This run uses the ASAP7 PDK with modified .lib files. The gates' delay, capacitance and power values were changed, so the results differ from those of the original ASAP7. The other PDK files (.lef, .gds, wire RC) are unchanged.

**src/rtl/fifo_pkg.sv**
```systemverilog
// ---------------------------------------------------------------------------
// fifo_pkg
//   Shared definitions for the flagged synchronous FIFO family.
//   - fifo_depth(): depth from address width without relying on $clog2.
//   - fifo_status_t: bundle of all status flags, used inside the FIFO to
//     hold the registered flags and available to monitors that want the
//     whole status word at once.
// ---------------------------------------------------------------------------
package fifo_pkg;

    // Number of storage words addressed by an addr_width-bit pointer.
    function automatic int fifo_depth(input int addr_width);
        return 1 << addr_width;
    endfunction

    typedef struct packed {
        logic full;
        logic empty;
        logic almost_full;
        logic almost_empty;
        logic overflow;
        logic underflow;
    } fifo_status_t;

endpackage

```
**src/rtl/fifo_dpram.sv**
```systemverilog
// ---------------------------------------------------------------------------
// fifo_dpram
//   Register-array dual-port memory: one synchronous write port and one
//   asynchronous (combinational) read port. Contents are not reset.
// Ports
//   clk    in   write clock
//   we     in   write enable
//   waddr  in   write address, ADDR_WIDTH bits
//   wdata  in   write data, DATA_WIDTH bits
//   raddr  in   read address, ADDR_WIDTH bits
//   rdata  out  mem[raddr], DATA_WIDTH bits
// ---------------------------------------------------------------------------
module fifo_dpram
    import fifo_pkg::*;
#(
    parameter int DATA_WIDTH = 8,
    parameter int ADDR_WIDTH = 5
) (
    input  logic                  clk,
    input  logic                  we,
    input  logic [ADDR_WIDTH-1:0] waddr,
    input  logic [DATA_WIDTH-1:0] wdata,
    input  logic [ADDR_WIDTH-1:0] raddr,
    output logic [DATA_WIDTH-1:0] rdata
);

    localparam int DEPTH = fifo_depth(ADDR_WIDTH);

    logic [DATA_WIDTH-1:0] mem [DEPTH];

    always_ff @(posedge clk) begin
        if (we) begin
            mem[waddr] <= wdata;
        end
    end

    assign rdata = mem[raddr];

endmodule

```
**src/rtl/fifo_sync_flagged.sv**
```systemverilog
// ---------------------------------------------------------------------------
// fifo_sync_flagged
//   Single-clock FIFO with occupancy count, almost-full/almost-empty
//   thresholds, sticky overflow/underflow flags and an optional
//   first-word-fall-through read mode. All flags are registered and derived
//   from the next-state occupancy, so they are valid the cycle after the edge
//   that changed them.
// Ports
//   clk           in   single clock, posedge
//   rst           in   asynchronous active-high reset
//   wr_en         in   write request
//   data_in       in   write data, DATA_WIDTH bits
//   rd_en         in   read request (FWFT: pop the visible head word)
//   data_out      out  read data, DATA_WIDTH bits
//   full          out  count == DEPTH
//   empty         out  count == 0
//   almost_full   out  count >= AFULL_THRESH
//   almost_empty  out  count <= AEMPTY_THRESH
//   count         out  occupancy 0..DEPTH, ADDR_WIDTH+1 bits
//   overflow      out  sticky: write rejected while full
//   underflow     out  sticky: read rejected while empty
//   clr_err       in   synchronous clear of overflow/underflow
// ---------------------------------------------------------------------------
module fifo_sync_flagged
    import fifo_pkg::*;
#(
    parameter int DATA_WIDTH    = 8,
    parameter int ADDR_WIDTH    = 5,
    parameter int FWFT          = 0,
    parameter int AFULL_THRESH  = 28,
    parameter int AEMPTY_THRESH = 4
) (
    input  logic                  clk,
    input  logic                  rst,
    input  logic                  wr_en,
    input  logic [DATA_WIDTH-1:0] data_in,
    input  logic                  rd_en,
    output logic [DATA_WIDTH-1:0] data_out,
    output logic                  full,
    output logic                  empty,
    output logic                  almost_full,
    output logic                  almost_empty,
    output logic [ADDR_WIDTH:0]   count,
    output logic                  overflow,
    output logic                  underflow,
    input  logic                  clr_err
);

    localparam int CNT_W = ADDR_WIDTH + 1;
    localparam int DEPTH = fifo_depth(ADDR_WIDTH);

    localparam logic [CNT_W-1:0] DEPTH_C  = CNT_W'(DEPTH);
    localparam logic [CNT_W-1:0] AFULL_C  = CNT_W'(AFULL_THRESH);
    localparam logic [CNT_W-1:0] AEMPTY_C = CNT_W'(AEMPTY_THRESH);

    // Reject parameter combinations the flag logic cannot represent.
    if (AFULL_THRESH < 1 || AFULL_THRESH > DEPTH) begin : g_bad_afull
        $error("fifo_sync_flagged: AFULL_THRESH must be in 1..DEPTH");
    end
    if (AEMPTY_THRESH < 0 || AEMPTY_THRESH >= DEPTH) begin : g_bad_aempty
        $error("fifo_sync_flagged: AEMPTY_THRESH must be in 0..DEPTH-1");
    end
    if (FWFT != 0 && FWFT != 1) begin : g_bad_fwft
        $error("fifo_sync_flagged: FWFT must be 0 or 1");
    end

    logic [ADDR_WIDTH-1:0] wr_ptr;
    logic [ADDR_WIDTH-1:0] rd_ptr;
    logic [CNT_W-1:0]      cnt;
    logic [CNT_W-1:0]      cnt_next;
    fifo_status_t          status;
    fifo_status_t          status_next;
    logic                  wr_acc;
    logic                  rd_acc;
    logic [DATA_WIDTH-1:0] ram_rdata;

    // Acceptance uses the registered flags, so a write while full is dropped
    // even if a read frees a slot at the same edge (no write-through).
    assign wr_acc = wr_en & ~status.full;
    assign rd_acc = rd_en & ~status.empty;

    // Next occupancy and the flag word derived from it. Error flags are
    // sticky; a new error in the same cycle as clr_err keeps the flag set.
    always_comb begin
        cnt_next                 = cnt + CNT_W'(wr_acc) - CNT_W'(rd_acc);
        status_next              = status;
        status_next.full         = (cnt_next == DEPTH_C);
        status_next.empty        = (cnt_next == '0);
        status_next.almost_full  = (cnt_next >= AFULL_C);
        status_next.almost_empty = (cnt_next <= AEMPTY_C);
        status_next.overflow     = (status.overflow  & ~clr_err) | (wr_en & status.full);
        status_next.underflow    = (status.underflow & ~clr_err) | (rd_en & status.empty);
    end

    // Pointers, occupancy and flags. Pointers wrap naturally at DEPTH.
    always_ff @(posedge clk or posedge rst) begin
        if (rst) begin
            wr_ptr <= '0;
            rd_ptr <= '0;
            cnt    <= '0;
            status <= '{full: 1'b0, empty: 1'b1, almost_full: 1'b0,
                        almost_empty: 1'b1, overflow: 1'b0, underflow: 1'b0};
        end else begin
            if (wr_acc) begin
                wr_ptr <= wr_ptr + 1'b1;
            end
            if (rd_acc) begin
                rd_ptr <= rd_ptr + 1'b1;
            end
            cnt    <= cnt_next;
            status <= status_next;
        end
    end

    fifo_dpram #(
        .DATA_WIDTH (DATA_WIDTH),
        .ADDR_WIDTH (ADDR_WIDTH)
    ) u_ram (
        .clk   (clk),
        .we    (wr_acc),
        .waddr (wr_ptr),
        .wdata (data_in),
        .raddr (rd_ptr),
        .rdata (ram_rdata)
    );

    if (FWFT == 1) begin : g_fwft
        // Head word is visible as soon as the FIFO is non-empty; forced to
        // zero while empty so the output matches the reset value.
        assign data_out = status.empty ? '0 : ram_rdata;
    end else begin : g_std
        logic [DATA_WIDTH-1:0] data_q;

        // Registered read: the word under rd_ptr is captured on an accepted
        // read and held otherwise.
        always_ff @(posedge clk or posedge rst) begin
            if (rst) begin
                data_q <= '0;
            end else if (rd_acc) begin
                data_q <= ram_rdata;
            end
        end

        assign data_out = data_q;
    end

    assign count        = cnt;
    assign full         = status.full;
    assign empty        = status.empty;
    assign almost_full  = status.almost_full;
    assign almost_empty = status.almost_empty;
    assign overflow     = status.overflow;
    assign underflow    = status.underflow;

endmodule

```
**config.mk**
```make
export PLATFORM = asap7
export DESIGN_NAME = fifo_sync_flagged
export DESIGN_NICKNAME = d
export VERILOG_FILES = /design/src/rtl/fifo_pkg.sv /design/src/rtl/fifo_dpram.sv /design/src/rtl/fifo_sync_flagged.sv
export SDC_FILE = /design/constraint.sdc
export NUM_CORES = 1
export LEC_CHECK = 0
export BUFFER_PORTS_ARGS = -buffer_cell BUFx2_ASAP7_75t_R
export CORE_ASPECT_RATIO = 0.9
export CORE_MARGIN = 1.2
export CORE_UTILIZATION = 60
export CORNER = TC
export DETAILED_ROUTE_END_ITERATION = 8
export GPL_ROUTABILITY_DRIVEN = 0
export GPL_TIMING_DRIVEN = 0
export HOLD_SLACK_MARGIN = 2.0
export PLACE_DENSITY = 0.87
export SLEW_MARGIN = 20
export SYNTH_ARGS = -nofsm -noshare
export SYNTH_HDL_FRONTEND = slang
export SYNTH_SLANG_ARGS = --single-unit
export TC_NLDM_LIB_FILES = /design/modified/asap7sc7p5t_AO_RVT_TT_nldm_211120.lib /design/modified/asap7sc7p5t_INVBUF_RVT_TT_nldm_220122.lib /design/modified/asap7sc7p5t_OA_RVT_TT_nldm_211120.lib /design/modified/asap7sc7p5t_SIMPLE_RVT_TT_nldm_211120.lib /design/modified/asap7sc7p5t_SEQ_RVT_TT_nldm_220123.lib
```
**constraint.sdc**
```tcl
# times in ps, capacitances in fF
create_clock -name clk -period 675 [get_ports clk]
set_input_delay 33.75 -clock clk [delete_from_list [all_inputs] [get_ports clk]]
set_output_delay 33.75 -clock clk [all_outputs]
set_load 10 [all_outputs]
```
**asap7_excerpts/config.mk**
```make
# Excerpt of asap7/config.mk
# A value set with ?= is a default, which the design's own settings replace.
export DONT_USE_CELLS          = *x1p*_ASAP7* *xp*_ASAP7*
export DONT_USE_CELLS          += SDF* ICG*
export IO_PLACER_H             ?= M4
export IO_PLACER_V             ?= M5
export PLACE_DENSITY ?= 0.60
export MIN_ROUTING_LAYER       ?= M2
export MIN_CLK_ROUTING_LAYER   ?= M4
export MAX_ROUTING_LAYER       ?= M7
```
**asap7_excerpts/tech.lef**
```lef
# Excerpt of asap7/lef/asap7_tech_1x_201209.lef
LAYER M1
  TYPE ROUTING ;
  DIRECTION VERTICAL ;
  PITCH 0.036 ;
  WIDTH 0.018 ;
END M1
LAYER M2
  TYPE ROUTING ;
  DIRECTION HORIZONTAL ;
  WIDTH 0.018 ;
  PITCH 0.045 0.036 ;
END M2
LAYER M3
  TYPE ROUTING ;
  DIRECTION VERTICAL ;
  PITCH 0.036 ;
  WIDTH 0.018 ;
END M3
LAYER M4
  TYPE ROUTING ;
  DIRECTION HORIZONTAL ;
  PITCH 0.048 ;
  WIDTH 0.024 ;
END M4
LAYER M5
  TYPE ROUTING ;
  DIRECTION VERTICAL ;
  PITCH 0.048 ;
  WIDTH 0.024 ;
END M5
LAYER M6
  TYPE ROUTING ;
  DIRECTION HORIZONTAL ;
  PITCH 0.064 ;
  WIDTH 0.032 ;
END M6
LAYER M7
  TYPE ROUTING ;
  DIRECTION VERTICAL ;
  PITCH 0.064 ;
  WIDTH 0.032 ;
  TYPE ROUTING ;
  DIRECTION VERTICAL ;
END M7
# Excerpt of asap7/lef/asap7sc7p5t_28_R_1x_220121a.lef
SITE asap7sc7p5t
  CLASS CORE ;
  SIZE 0.054 BY 0.270 ;
END asap7sc7p5t
```
**asap7_excerpts/setRC.tcl**
```tcl
# Excerpt of asap7/setRC.tcl
# Resistance in kohm and capacitance in fF, per um of wire. Final timing uses extracted values instead.
set_layer_rc -layer M2 -resistance 4.62311E-02 -capacitance 1.84542E-01
set_layer_rc -layer M3 -resistance 3.63251E-02 -capacitance 1.53955E-01
set_layer_rc -layer M4 -resistance 2.03083E-02 -capacitance 1.89434E-01
set_layer_rc -layer M5 -resistance 1.93005E-02 -capacitance 1.71593E-01
set_layer_rc -layer M6 -resistance 1.18619E-02 -capacitance 1.76146E-01
set_layer_rc -layer M7 -resistance 1.25311E-02 -capacitance 1.47030E-01
set_wire_rc -signal -resistance 3.23151E-02 -capacitance 1.73323E-01
set_wire_rc -clock -resistance 5.13971E-02 -capacitance 1.44549E-01
```
**asap7_excerpts/modified/cells.lib**
```liberty
/* modified .lib: these are not the original PDK's values */
/* An excerpt, not the whole library; the values are the modified ones that the flow read. It holds,
   for a selection of cell families, the type with the most total area after synthesis. Some cells
   of the worst setup path after layout are included. Some of that path's arcs have their delay
   table, with only the index points near the path's slews and loads. Of an arc's conditions, only
   those that set its delay on the path are kept. The other tables are samples, cut to their first
   index points. Units and nominal conditions, the same in each file, are given once. Everything
   else is left out. */
/* /design/modified/asap7sc7p5t_AO_RVT_TT_nldm_211120.lib (modified) */
library (asap7sc7p5t_AO_RVT_TT_nldm_211120) {
  delay_model : table_lookup;
  capacitive_load_unit (1,ff);
  leakage_power_unit : "1pW";
  time_unit : "1ps";
  voltage_unit : "1V";
  nom_voltage : 0.7;
  lu_table_template (delay_template_7x7_x1) {
    variable_1 : input_net_transition;
    variable_2 : total_output_net_capacitance;
  }
  cell (AO21x1_ASAP7_75t_R) {
    area : 0.08748;
    leakage_power () {
      value : 63.0932;
    }
    pin (Y) {
      direction : output;
      function : "(A1 * A2) + (B)";
      max_capacitance : 46.08;
      timing () {
        related_pin : "A1";
        timing_sense : positive_unate;
        timing_type : combinational;
        cell_rise (delay_template_7x7_x1) {
          index_1 ("5, 10");
          index_2 ("0.72, 1.44, 2.88");
          values ( \
            "16.1554, 19.3262, 25.0881", \
            "17.2288, 20.3982, 26.1547" \
          );
        }
      }
    }
    pin (A1) {
      direction : input;
      capacitance : 0.500422;
    }
    pin (A2) {
      direction : input;
      capacitance : 0.513018;
    }
    pin (B) {
      direction : input;
      capacitance : 0.513663;
    }
  }
}
/* /design/modified/asap7sc7p5t_INVBUF_RVT_TT_nldm_220122.lib (modified) */
library (asap7sc7p5t_INVBUF_RVT_TT_nldm_211120) {
  lu_table_template (delay_template_7x7_x1) {
    variable_1 : input_net_transition;
    variable_2 : total_output_net_capacitance;
  }
  cell (BUFx2_ASAP7_75t_R) {
    area : 0.0729;
    leakage_power () {
      value : 109.141;
    }
    pin (Y) {
      direction : output;
      function : "A";
      max_capacitance : 92.16;
      timing () {
        related_pin : "A";
        timing_sense : positive_unate;
        timing_type : combinational;
        cell_rise (delay_template_7x7_x1) {
          index_1 ("5, 10");
          index_2 ("1.44, 2.88");
          values ( \
            "20.3955, 24.3887", \
            "22.5365, 26.4457" \
          );
        }
      }
    }
    pin (A) {
      direction : input;
      capacitance : 0.443452;
    }
  }
  cell (INVx1_ASAP7_75t_R) {
    area : 0.04374;
    leakage_power () {
      value : 29.1605;
    }
    pin (Y) {
      direction : output;
      function : "!A";
      max_capacitance : 46.08;
      timing () {
        related_pin : "A";
        timing_sense : negative_unate;
        timing_type : combinational;
        cell_rise (delay_template_7x7_x1) {
          index_1 ("5, 10, 20");
          index_2 ("0.72, 1.44, 2.88");
          values ( \
            "6.49272, 9.25077, 14.641", \
            "8.1774, 10.9189, 16.2741", \
            "10.8976, 14.3525, 19.8947" \
          );
        }
      }
    }
    pin (A) {
      direction : input;
      capacitance : 0.495942;
    }
  }
}
/* /design/modified/asap7sc7p5t_OA_RVT_TT_nldm_211120.lib (modified) */
library (asap7sc7p5t_OA_RVT_TT_nldm_211120) {
  lu_table_template (delay_template_7x7_x1) {
    variable_1 : input_net_transition;
    variable_2 : total_output_net_capacitance;
  }
  power_lut_template (power_template_7x7_x1) {
    variable_1 : input_transition_time;
    variable_2 : total_output_net_capacitance;
  }
  cell (OA21x2_ASAP7_75t_R) {
    area : 0.10206;
    leakage_power () {
      value : 101.359;
    }
    pin (Y) {
      direction : output;
      function : "(A1 * B) + (A2 * B)";
      max_capacitance : 92.16;
      timing () {
        related_pin : "A1";
        timing_sense : positive_unate;
        timing_type : combinational;
        cell_rise (delay_template_7x7_x1) {
          index_1 ("5, 10");
          index_2 ("1.44, 2.88, 5.76");
          values ( \
            "22.5073, 26.4426, 33.2728", \
            "24.1302, 28.0628, 34.8846" \
          );
        }
      }
      internal_power () {
        related_pin : "B";
        when : "(!A1 * A2)";
        rise_power (power_template_7x7_x1) {
          index_1 ("5, 10, 20");
          index_2 ("1.44, 2.88");
          values ( \
            "0.0943976, 0.0989593", \
            "0.0923852, 0.0968094", \
            "0.0901109, 0.0921591" \
          );
        }
      }
    }
    pin (A1) {
      direction : input;
      capacitance : 0.471481;
    }
    pin (A2) {
      direction : input;
      capacitance : 0.497157;
    }
    pin (B) {
      direction : input;
      capacitance : 0.486756;
    }
  }
}
/* /design/modified/asap7sc7p5t_SIMPLE_RVT_TT_nldm_211120.lib (modified) */
library (asap7sc7p5t_SIMPLE_RVT_TT_nldm_211120) {
  lu_table_template (delay_template_7x7_x1) {
    variable_1 : input_net_transition;
    variable_2 : total_output_net_capacitance;
  }
  power_lut_template (power_template_7x7_x1) {
    variable_1 : input_transition_time;
    variable_2 : total_output_net_capacitance;
  }
  cell (AND2x2_ASAP7_75t_R) {
    area : 0.08748;
    leakage_power () {
      value : 70.3994;
    }
    pin (Y) {
      direction : output;
      function : "(A * B)";
      max_capacitance : 92.16;
      timing () {
        related_pin : "A";
        timing_sense : positive_unate;
        timing_type : combinational;
        cell_fall (delay_template_7x7_x1) {
          index_1 ("20, 40, 80, 160");
          index_2 ("5.76, 11.52, 23.04");
          values ( \
            "55.4459, 71.4286, 102.413", \
            "66.5686, 82.5835, 113.574", \
            "83.7025, 99.9259, 130.897", \
            "107.85, 124.289, 155.424" \
          );
        }
      }
    }
    pin (A) {
      direction : input;
      capacitance : 0.434993;
    }
    pin (B) {
      direction : input;
      capacitance : 0.47369;
    }
  }
  cell (AND4x2_ASAP7_75t_R) {
    area : 0.11664;
    pin (Y) {
      direction : output;
      function : "(A * B * C * D)";
      max_capacitance : 92.16;
      timing () {
        related_pin : "D";
        timing_sense : positive_unate;
        timing_type : combinational;
        cell_rise (delay_template_7x7_x1) {
          index_1 ("20, 40, 80");
          index_2 ("1.44, 2.88");
          values ( \
            "62.938, 70.7107", \
            "67.4422, 75.2181", \
            "74.5295, 82.5013" \
          );
        }
      }
    }
    pin (A) {
      direction : input;
      capacitance : 0.534692;
    }
    pin (B) {
      direction : input;
      capacitance : 0.496039;
    }
    pin (C) {
      direction : input;
      capacitance : 0.493815;
    }
    pin (D) {
      direction : input;
      capacitance : 0.509234;
    }
  }
  cell (FAx1_ASAP7_75t_R) {
    area : 0.20412;
    leakage_power () {
      value : 137.923;
    }
    pin (CON) {
      direction : output;
      function : "(!A * !B) + (!A * !CI) + (!B * !CI)";
      max_capacitance : 46.08;
      timing () {
        related_pin : "CI";
        timing_sense : negative_unate;
        timing_type : combinational;
        when : "(!A * B)";
        cell_rise (delay_template_7x7_x1) {
          index_1 ("10, 20");
          index_2 ("1.44, 2.88");
          values ( \
            "31.8294, 45.889", \
            "35.6488, 49.6892" \
          );
        }
      }
    }
    pin (SN) {
      direction : output;
      function : "(A * B * !CI) + (A * !B * CI) + (!A * B * CI) + (!A * !B * !CI)";
      max_capacitance : 46.08;
    }
    pin (A) {
      direction : input;
      capacitance : 1.58946;
    }
    pin (B) {
      direction : input;
      capacitance : 1.73714;
    }
    pin (CI) {
      direction : input;
      capacitance : 1.30018;
    }
  }
  cell (NAND2x1_ASAP7_75t_R) {
    area : 0.08748;
    leakage_power () {
      value : 52.0042;
    }
    pin (Y) {
      direction : output;
      function : "(!A) + (!B)";
      max_capacitance : 46.08;
      timing () {
        related_pin : "A";
        timing_sense : negative_unate;
        timing_type : combinational;
        cell_rise (delay_template_7x7_x1) {
          index_1 ("5, 10");
          index_2 ("0.72, 1.44, 2.88");
          values ( \
            "15.6694, 20.1454, 28.8754", \
            "18.2597, 22.8825, 31.5835" \
          );
        }
      }
      internal_power () {
        related_pin : "B";
        rise_power (power_template_7x7_x1) {
          index_1 ("5, 10");
          index_2 ("0.72, 1.44");
          values ( \
            "0.143482, 0.14919", \
            "0.137838, 0.142309" \
          );
        }
      }
    }
    pin (A) {
      direction : input;
      capacitance : 0.821852;
    }
    pin (B) {
      direction : input;
      capacitance : 0.821975;
    }
  }
  cell (NOR2x1_ASAP7_75t_R) {
    area : 0.08748;
    leakage_power () {
      value : 68.1121;
    }
    pin (Y) {
      direction : output;
      function : "(!A * !B)";
      max_capacitance : 46.08;
      timing () {
        related_pin : "B";
        timing_sense : negative_unate;
        timing_type : combinational;
        cell_fall (delay_template_7x7_x1) {
          index_1 ("20, 40, 80");
          index_2 ("0.72, 1.44");
          values ( \
            "11.6821, 14.8341", \
            "15.2783, 19.5744", \
            "20.1884, 25.9605" \
          );
        }
      }
    }
    pin (A) {
      direction : input;
      capacitance : 0.921251;
    }
    pin (B) {
      direction : input;
      capacitance : 0.935806;
    }
  }
  cell (OR3x1_ASAP7_75t_R) {
    area : 0.08748;
    leakage_power () {
      value : 47.4175;
    }
    pin (Y) {
      direction : output;
      function : "(A) + (B) + (C)";
      max_capacitance : 46.08;
      timing () {
        related_pin : "A";
        timing_sense : positive_unate;
        timing_type : combinational;
        cell_rise (delay_template_7x7_x1) {
          index_1 ("5, 10");
          index_2 ("0.72, 1.44, 2.88");
          values ( \
            "19.1588, 23.5656, 31.9402", \
            "21.5718, 25.9703, 34.3581" \
          );
        }
      }
    }
    pin (A) {
      direction : input;
      capacitance : 0.532358;
    }
    pin (B) {
      direction : input;
      capacitance : 0.497756;
    }
    pin (C) {
      direction : input;
      capacitance : 0.498013;
    }
  }
  cell (TIEHIx1_ASAP7_75t_R) {
    area : 0.04374;
    leakage_power () {
      value : 0.429648;
    }
    pin (H) {
      direction : output;
      function : "1";
    }
  }
  cell (XNOR2x2_ASAP7_75t_R) {
    area : 0.16038;
    leakage_power () {
      value : 198.691;
    }
    pin (Y) {
      direction : output;
      function : "(A * B) + (!A * !B)";
      max_capacitance : 92.16;
      timing () {
        related_pin : "A";
        timing_sense : negative_unate;
        timing_type : combinational;
        when : "!B";
        cell_rise (delay_template_7x7_x1) {
          index_1 ("40, 80, 160");
          index_2 ("1.44, 2.88");
          values ( \
            "60.1556, 65.5599", \
            "69.4758, 74.8613", \
            "82.3046, 87.7052" \
          );
        }
      }
    }
    pin (A) {
      direction : input;
      capacitance : 0.836483;
    }
    pin (B) {
      direction : input;
      capacitance : 0.808699;
    }
  }
}
/* /design/modified/asap7sc7p5t_SEQ_RVT_TT_nldm_220123.lib (modified) */
library (asap7sc7p5t_SEQ_RVT_TT_nldm_220123) {
  lu_table_template (delay_template_7x7) {
    variable_1 : input_net_transition;
    variable_2 : total_output_net_capacitance;
  }
  power_lut_template (passive_power_template_7x1) {
    variable_1 : input_transition_time;
  }
  cell (DFFASRHQNx1_ASAP7_75t_R) {
    area : 0.37908;
    pin (QN) {
      direction : output;
      function : "IQN";
      max_capacitance : 46.08;
      timing () {
        related_pin : "CLK";
        timing_sense : non_unate;
        timing_type : rising_edge;
        cell_fall (delay_template_7x7) {
          index_1 ("10, 20");
          index_2 ("2.88, 5.76");
          values ( \
            "88.9396, 106.263", \
            "93.275, 110.602" \
          );
        }
      }
    }
    pin (CLK) {
      direction : input;
      capacitance : 0.379577;
    }
    pin (D) {
      direction : input;
      capacitance : 0.460577;
    }
    pin (RESETN) {
      direction : input;
      capacitance : 0.606628;
    }
    pin (SETN) {
      direction : input;
      capacitance : 0.885149;
    }
    ff (IQN,IQNN) {
      clear : "!SETN";
      clocked_on : "CLK";
      next_state : "!D";
      preset : "!RESETN";
    }
  }
  cell (DFFHQNx1_ASAP7_75t_R) {
    area : 0.2916;
    leakage_power () {
      value : 142.437;
    }
    pin (QN) {
      direction : output;
      function : "IQN";
      max_capacitance : 46.08;
    }
    pin (CLK) {
      direction : input;
      capacitance : 0.389284;
      internal_power () {
        when : "(!D * !QN)";
        fall_power (passive_power_template_7x1) {
          index_1 ("5, 10, 20");
          values ( \
            "0.390209, 0.387875, 0.383864" \
          );
        }
      }
    }
    pin (D) {
      direction : input;
      capacitance : 0.458234;
    }
    ff (IQN,IQNN) {
      clocked_on : "CLK";
      next_state : "!D";
    }
  }
}
```
# results with the modified .lib
# Cells and area after synthesis, for the excerpt's cell types
[synth_cells_by_type]
columns = ["cell_type", "count", "area_um2"]
rows = [
  ["DFFHQNx1", 256, 74.650],
  ["NAND2x1", 244, 21.345],
  ["OA21x2", 167, 17.044],
  ["AO21x1", 164, 14.347],
  ["DFFASRHQNx1", 30, 11.372],
  ["BUFx2", 138, 10.060],
  ["NOR2x1", 96, 8.398],
  ["AND2x2", 73, 6.386],
  ["INVx1", 111, 4.855],
  ["OR3x1", 30, 2.624],
  ["XNOR2x2", 13, 2.085],
  ["FAx1", 1, 0.204],
  ["AND4x2", 1, 0.117],
  ["TIEHIx1", 1, 0.044],
  ["other types (23)", 206, 23.532],
  ["all cells", 1531, 197.063],
]

# Slew, load and delay along the final worst setup path
# Loads are pin plus wire capacitance. Wire resistance can move a delay away from a plain table lookup.
[layout_path_start]
path_type = "register -> register"
launch_clk_at_ps = 113.3
[layout_path_arcs]
columns = ["cell_type", "arc", "edges", "wire_delay_in_ps", "input_transition_ps", "fanout", "output_load_fF", "cell_delay_ps", "out_arrival_ps"]
rows = [
  ["DFFASRHQNx1", "CLK to QN", "rise to fall", 0.0, 16.6, 4, 3.49, 95.3, 208.7],
  ["AND2x2", "A to Y", "fall to fall", 0.2, 55.4, 8, 7.64, 77.8, 286.7],
  ["XNOR2x2", "A to Y", "fall to rise", 0.4, 53.5, 2, 2.12, 65.8, 352.8],
  ["NOR2x1", "B to Y", "rise to fall", 0.2, 26.8, 1, 1.33, 15.9, 368.9],
  ["FAx1", "CI to CON", "fall to rise", 0.1, 18.1, 3, 2.40, 44.2, 413.2],
  ["XNOR2x2", "B to Y", "rise to fall", 0.2, 82.0, 1, 0.90, 76.0, 489.4],
  ["XNOR2x2", "B to Y", "fall to rise", 0.1, 18.2, 4, 2.91, 57.8, 547.3],
  ["AND3x1", "B to Y", "rise to rise", 0.2, 31.0, 2, 1.33, 51.9, 599.4],
  ["AND4x2", "D to Y", "rise to rise", 0.2, 31.8, 1, 0.76, 61.9, 661.5],
]
[layout_capture]
arrival_time_ps = 661.6
required_time_ps = 766.2
setup_slack_ps = 104.6

# results with the modified .lib
==> results.md <==
- Max VDD drop: ~0.0030 V
- FMAX: between 1.5 and 2 GHz
- Final-report setup violation count: 0
- Largest net degree at the start of global routing: 30
- Reg2reg start: empty
- Clock Skew: 8.08 ps
- Slew Limit Fails: 0
- Antenna Cells: 0
- Minimum clock period: 570 ps
- Ys async rst share: roughly a tenth
- Sw frac: between 40% and 50%
- Worst-case clock buffer depth: 3
- Post-CTS Setup Bufs: 0
- Pwr Density: ~10000 nW/um^2
- Dominant cells by area after synthesis: DFFHQNx1 (38%), NAND2x1 (11%), OA21x2 (8.6%), AO21x1 (7.3%), DFFASRHQNx1 (5.8%)
- Cts bufs inserted: 37
- First-pass GRT wire length: ~7500 um
- Routed length per placed instance: approximately 2.9 um
- Final Hold Fails: 0
- Arr. time, crit path: 662 ps
- Cts hold-fix bufs: 30
- Most frequent cell after synthesis: DFFHQNx1
- Drt total wl: about 5200 um
- Status: finished, final reports clean
- Die height: slightly below 20 um
- RSZ-0062 raised after global routing: false
- Tot GR Track Use: 14.6%
- Clk Latency, worst-skew pair: 116 ps
- Internal: between 1 and 1.5 mW
- Gr ovfl total: 0
- Psw: ~920 uW
- WS Path Type: register to register
- # Max-Cap Violations: 0
- DR pass1 iterations: 5
- PnR Total Power: about 2.2 mW
- Sequential Power Share: 35.5%
- Main synth FF type: DFFHQNx1
- Commonest cells post-synth: DFFHQNx1 (256), NAND2x1 (244), OA21x2 (167)
- Flops & latches, synth: ~290
- Yosys Warn Count: 1
- Flop2flop setup slack: 105 ps
- Detail Placement HPWL: around 3600 um
- I/O pin cnt: 33
- Leakage: between 100 and 150 nW
- Core Util, Final: between 60% and 70%
- Startpoint Class: register
- # nets final: around 1700
- Worst slew pin tran: 233 ps
- Synth area leader: DFFHQNx1
- Area Growth Syn to Fin: 9.43%
- Vias per cell: approximately 8
- Hold Path Cell Cnt: 4
- Setup TNS: 0 ps
- Final worst path period share: a little over four fifths
- Share of cells above drive strength 1: a little under two fifths
- DRC violations left: 0
- DR iter-0 viols: ~410
- Slew HR: between 20% and 30%
- Crit path capture type: register
- CTS tree: done
- Syn avg cell area: between 0.1 and 0.15 um^2
- Core area: roughly 320 um^2
- PortBufs: 32
- CTS Sinks: 286
- Clock power frac: between 15 and 20%
- Post_cts resized: 0
- Critical path peak fanout: 8
- Root Buffer: BUFx4
- Hold Slack: ~8.6 ps
- Vias in the first global route: around 13000
- Site row count: 63
- RR Endpoint: full
- Die X: approximately 22 um
- Netlist cell types: 37
- # placed instances: 1718
- Starting density of the core: 60.9%
- ANT nets after route: 0
- R2R depth: 8
- HP Class: primary input to register
- Cell count after synthesis: approximately 1500
- CP required: 766 ps
- Sequential element share of the synthesized area: ~44%
- Non-Filler Instances: ~1800
- Via Count: between 10000 and 15000
- Worst Hold Launch: data_in[5]
- Hold Crit Endpoint: u_ram.mem[17][5]
- H-tree levels: 2
- Logic pwr share: roughly 50%
- Filler cell count: ~1600
- DIE AREA: roughly 420 um^2
- Worst-path clk slew: ~17 ps
- Synthesized area: between 150 and 200 um^2
- Top cell type's share of synthesized area: 37.9%
## per-layer routing
layer	GRT usage, %	vias up	share of wire [%]	wire length [um]
M5	2.32	15	2.3	119
M7	0	-	0	0
M2	34.4	7891	31	1610
M1	-	5299	-	-
M3	28.7	1573	46	2420
M4	5.92	156	20	1040
M6	0.0888	0	0.52	27
## sequential cells by signal, indices dropped and copies added (netlist names)
register      count
empty             1
almost_empty      1
u_ram.mem       256
almost_full       1
full              1
overflow          1
data_out          8
wr_ptr            5
rd_ptr            5
count             6
underflow         1
## placed cells by master (no fill, tap or decap), types with 4 or more instances in the layout
cell	instances
DFFHQNx1	256
NAND2x1	244
BUFx2	213
OA21x2	167
AO21x1	164
INVx1	111
NOR2x1	96
OA211x2	82
AND2x2	73
BUFx8	34
OR3x1	30
DFFASRHQNx1	30
TIEHIx1	30
AND3x1	28
OR4x1	20
OR2x2	20
XNOR2x2	13
BUFx4f	10
OAI21x1	8
AO32x1	6
AND4x1	6
AOI221x1	5
AO222x2	5
BUFx4	5
AOI211x1	4
## how the worst max path moves through the flow
stage	startpoint	to	slack [ps]	depth (start not counted)
detailed placement	empty	full	100	8
CTS	empty	full	105	8
global placement	empty	full	108	8
finish	empty	full	105	8
floorplan	empty	full	130	8
global route	empty	full	92	8
## area by class of cell
type | instances | area [um^2] | share of cell area (%)
Multi-Input combinational cell | 992 | 95.9 | 44.5
Timing Repair Buffer | 63 | 4.59 | 2.13
Sequential cell | 286 | 86.0 | 39.9
Buffer | 138 | 10.1 | 4.66
Tie cell | 30 | 1.31 | 0.608
Tap cell | 126 | 3.67 | 1.70
Inverter | 114 | 5.04 | 2.34
Clock buffer | 63 | 8.91 | 4.13
Clock inverter | 2 | 0.146 | 0.0676
## cells by family (layout without fill, tap and decap cells)
group / after synthesis / after routing / synth area share, %
AOI/OAI and AO/OA: 451 / 451 / 23.6
DFF: 286 / 286 / 43.7
and+or+nand+nor: 525 / 525 / 23.7
buffers and inverters: 252 / 380 / 7.66
adders and majority gates: 1 / 1 / 0.104
other: 1 / 30 / 0.0222
xor gates and xnor gates: 15 / 15 / 1.23
## power groups by stage
stage	combinational (mW)	clock, mW	sequential (mW)
global placement	1.00	0	0.771
global route	1.08	0.357	0.776
CTS	1.03	0.338	0.764
floorplan	0.830	0	0.752
finish	1.05	0.342	0.765
detailed placement	1.02	0	0.773
## metrics by stage
step	area, um^2	setup WS [ps]
final	216	105
after global routing	216	91.8
after CTS	216	105
after detailed placement	204	99.9
after global placement	204	108
after floorplan	198	130
## critical path: stages (launching register included)
cell         delay, ps
DFFASRHQNx1         95
AND2x2              78
XNOR2x2             66
NOR2x1              16
FAx1                44
XNOR2x2             76
XNOR2x2             58
AND3x1              52
AND4x2              62
Note: power is estimated with default switching activity, not from simulation.
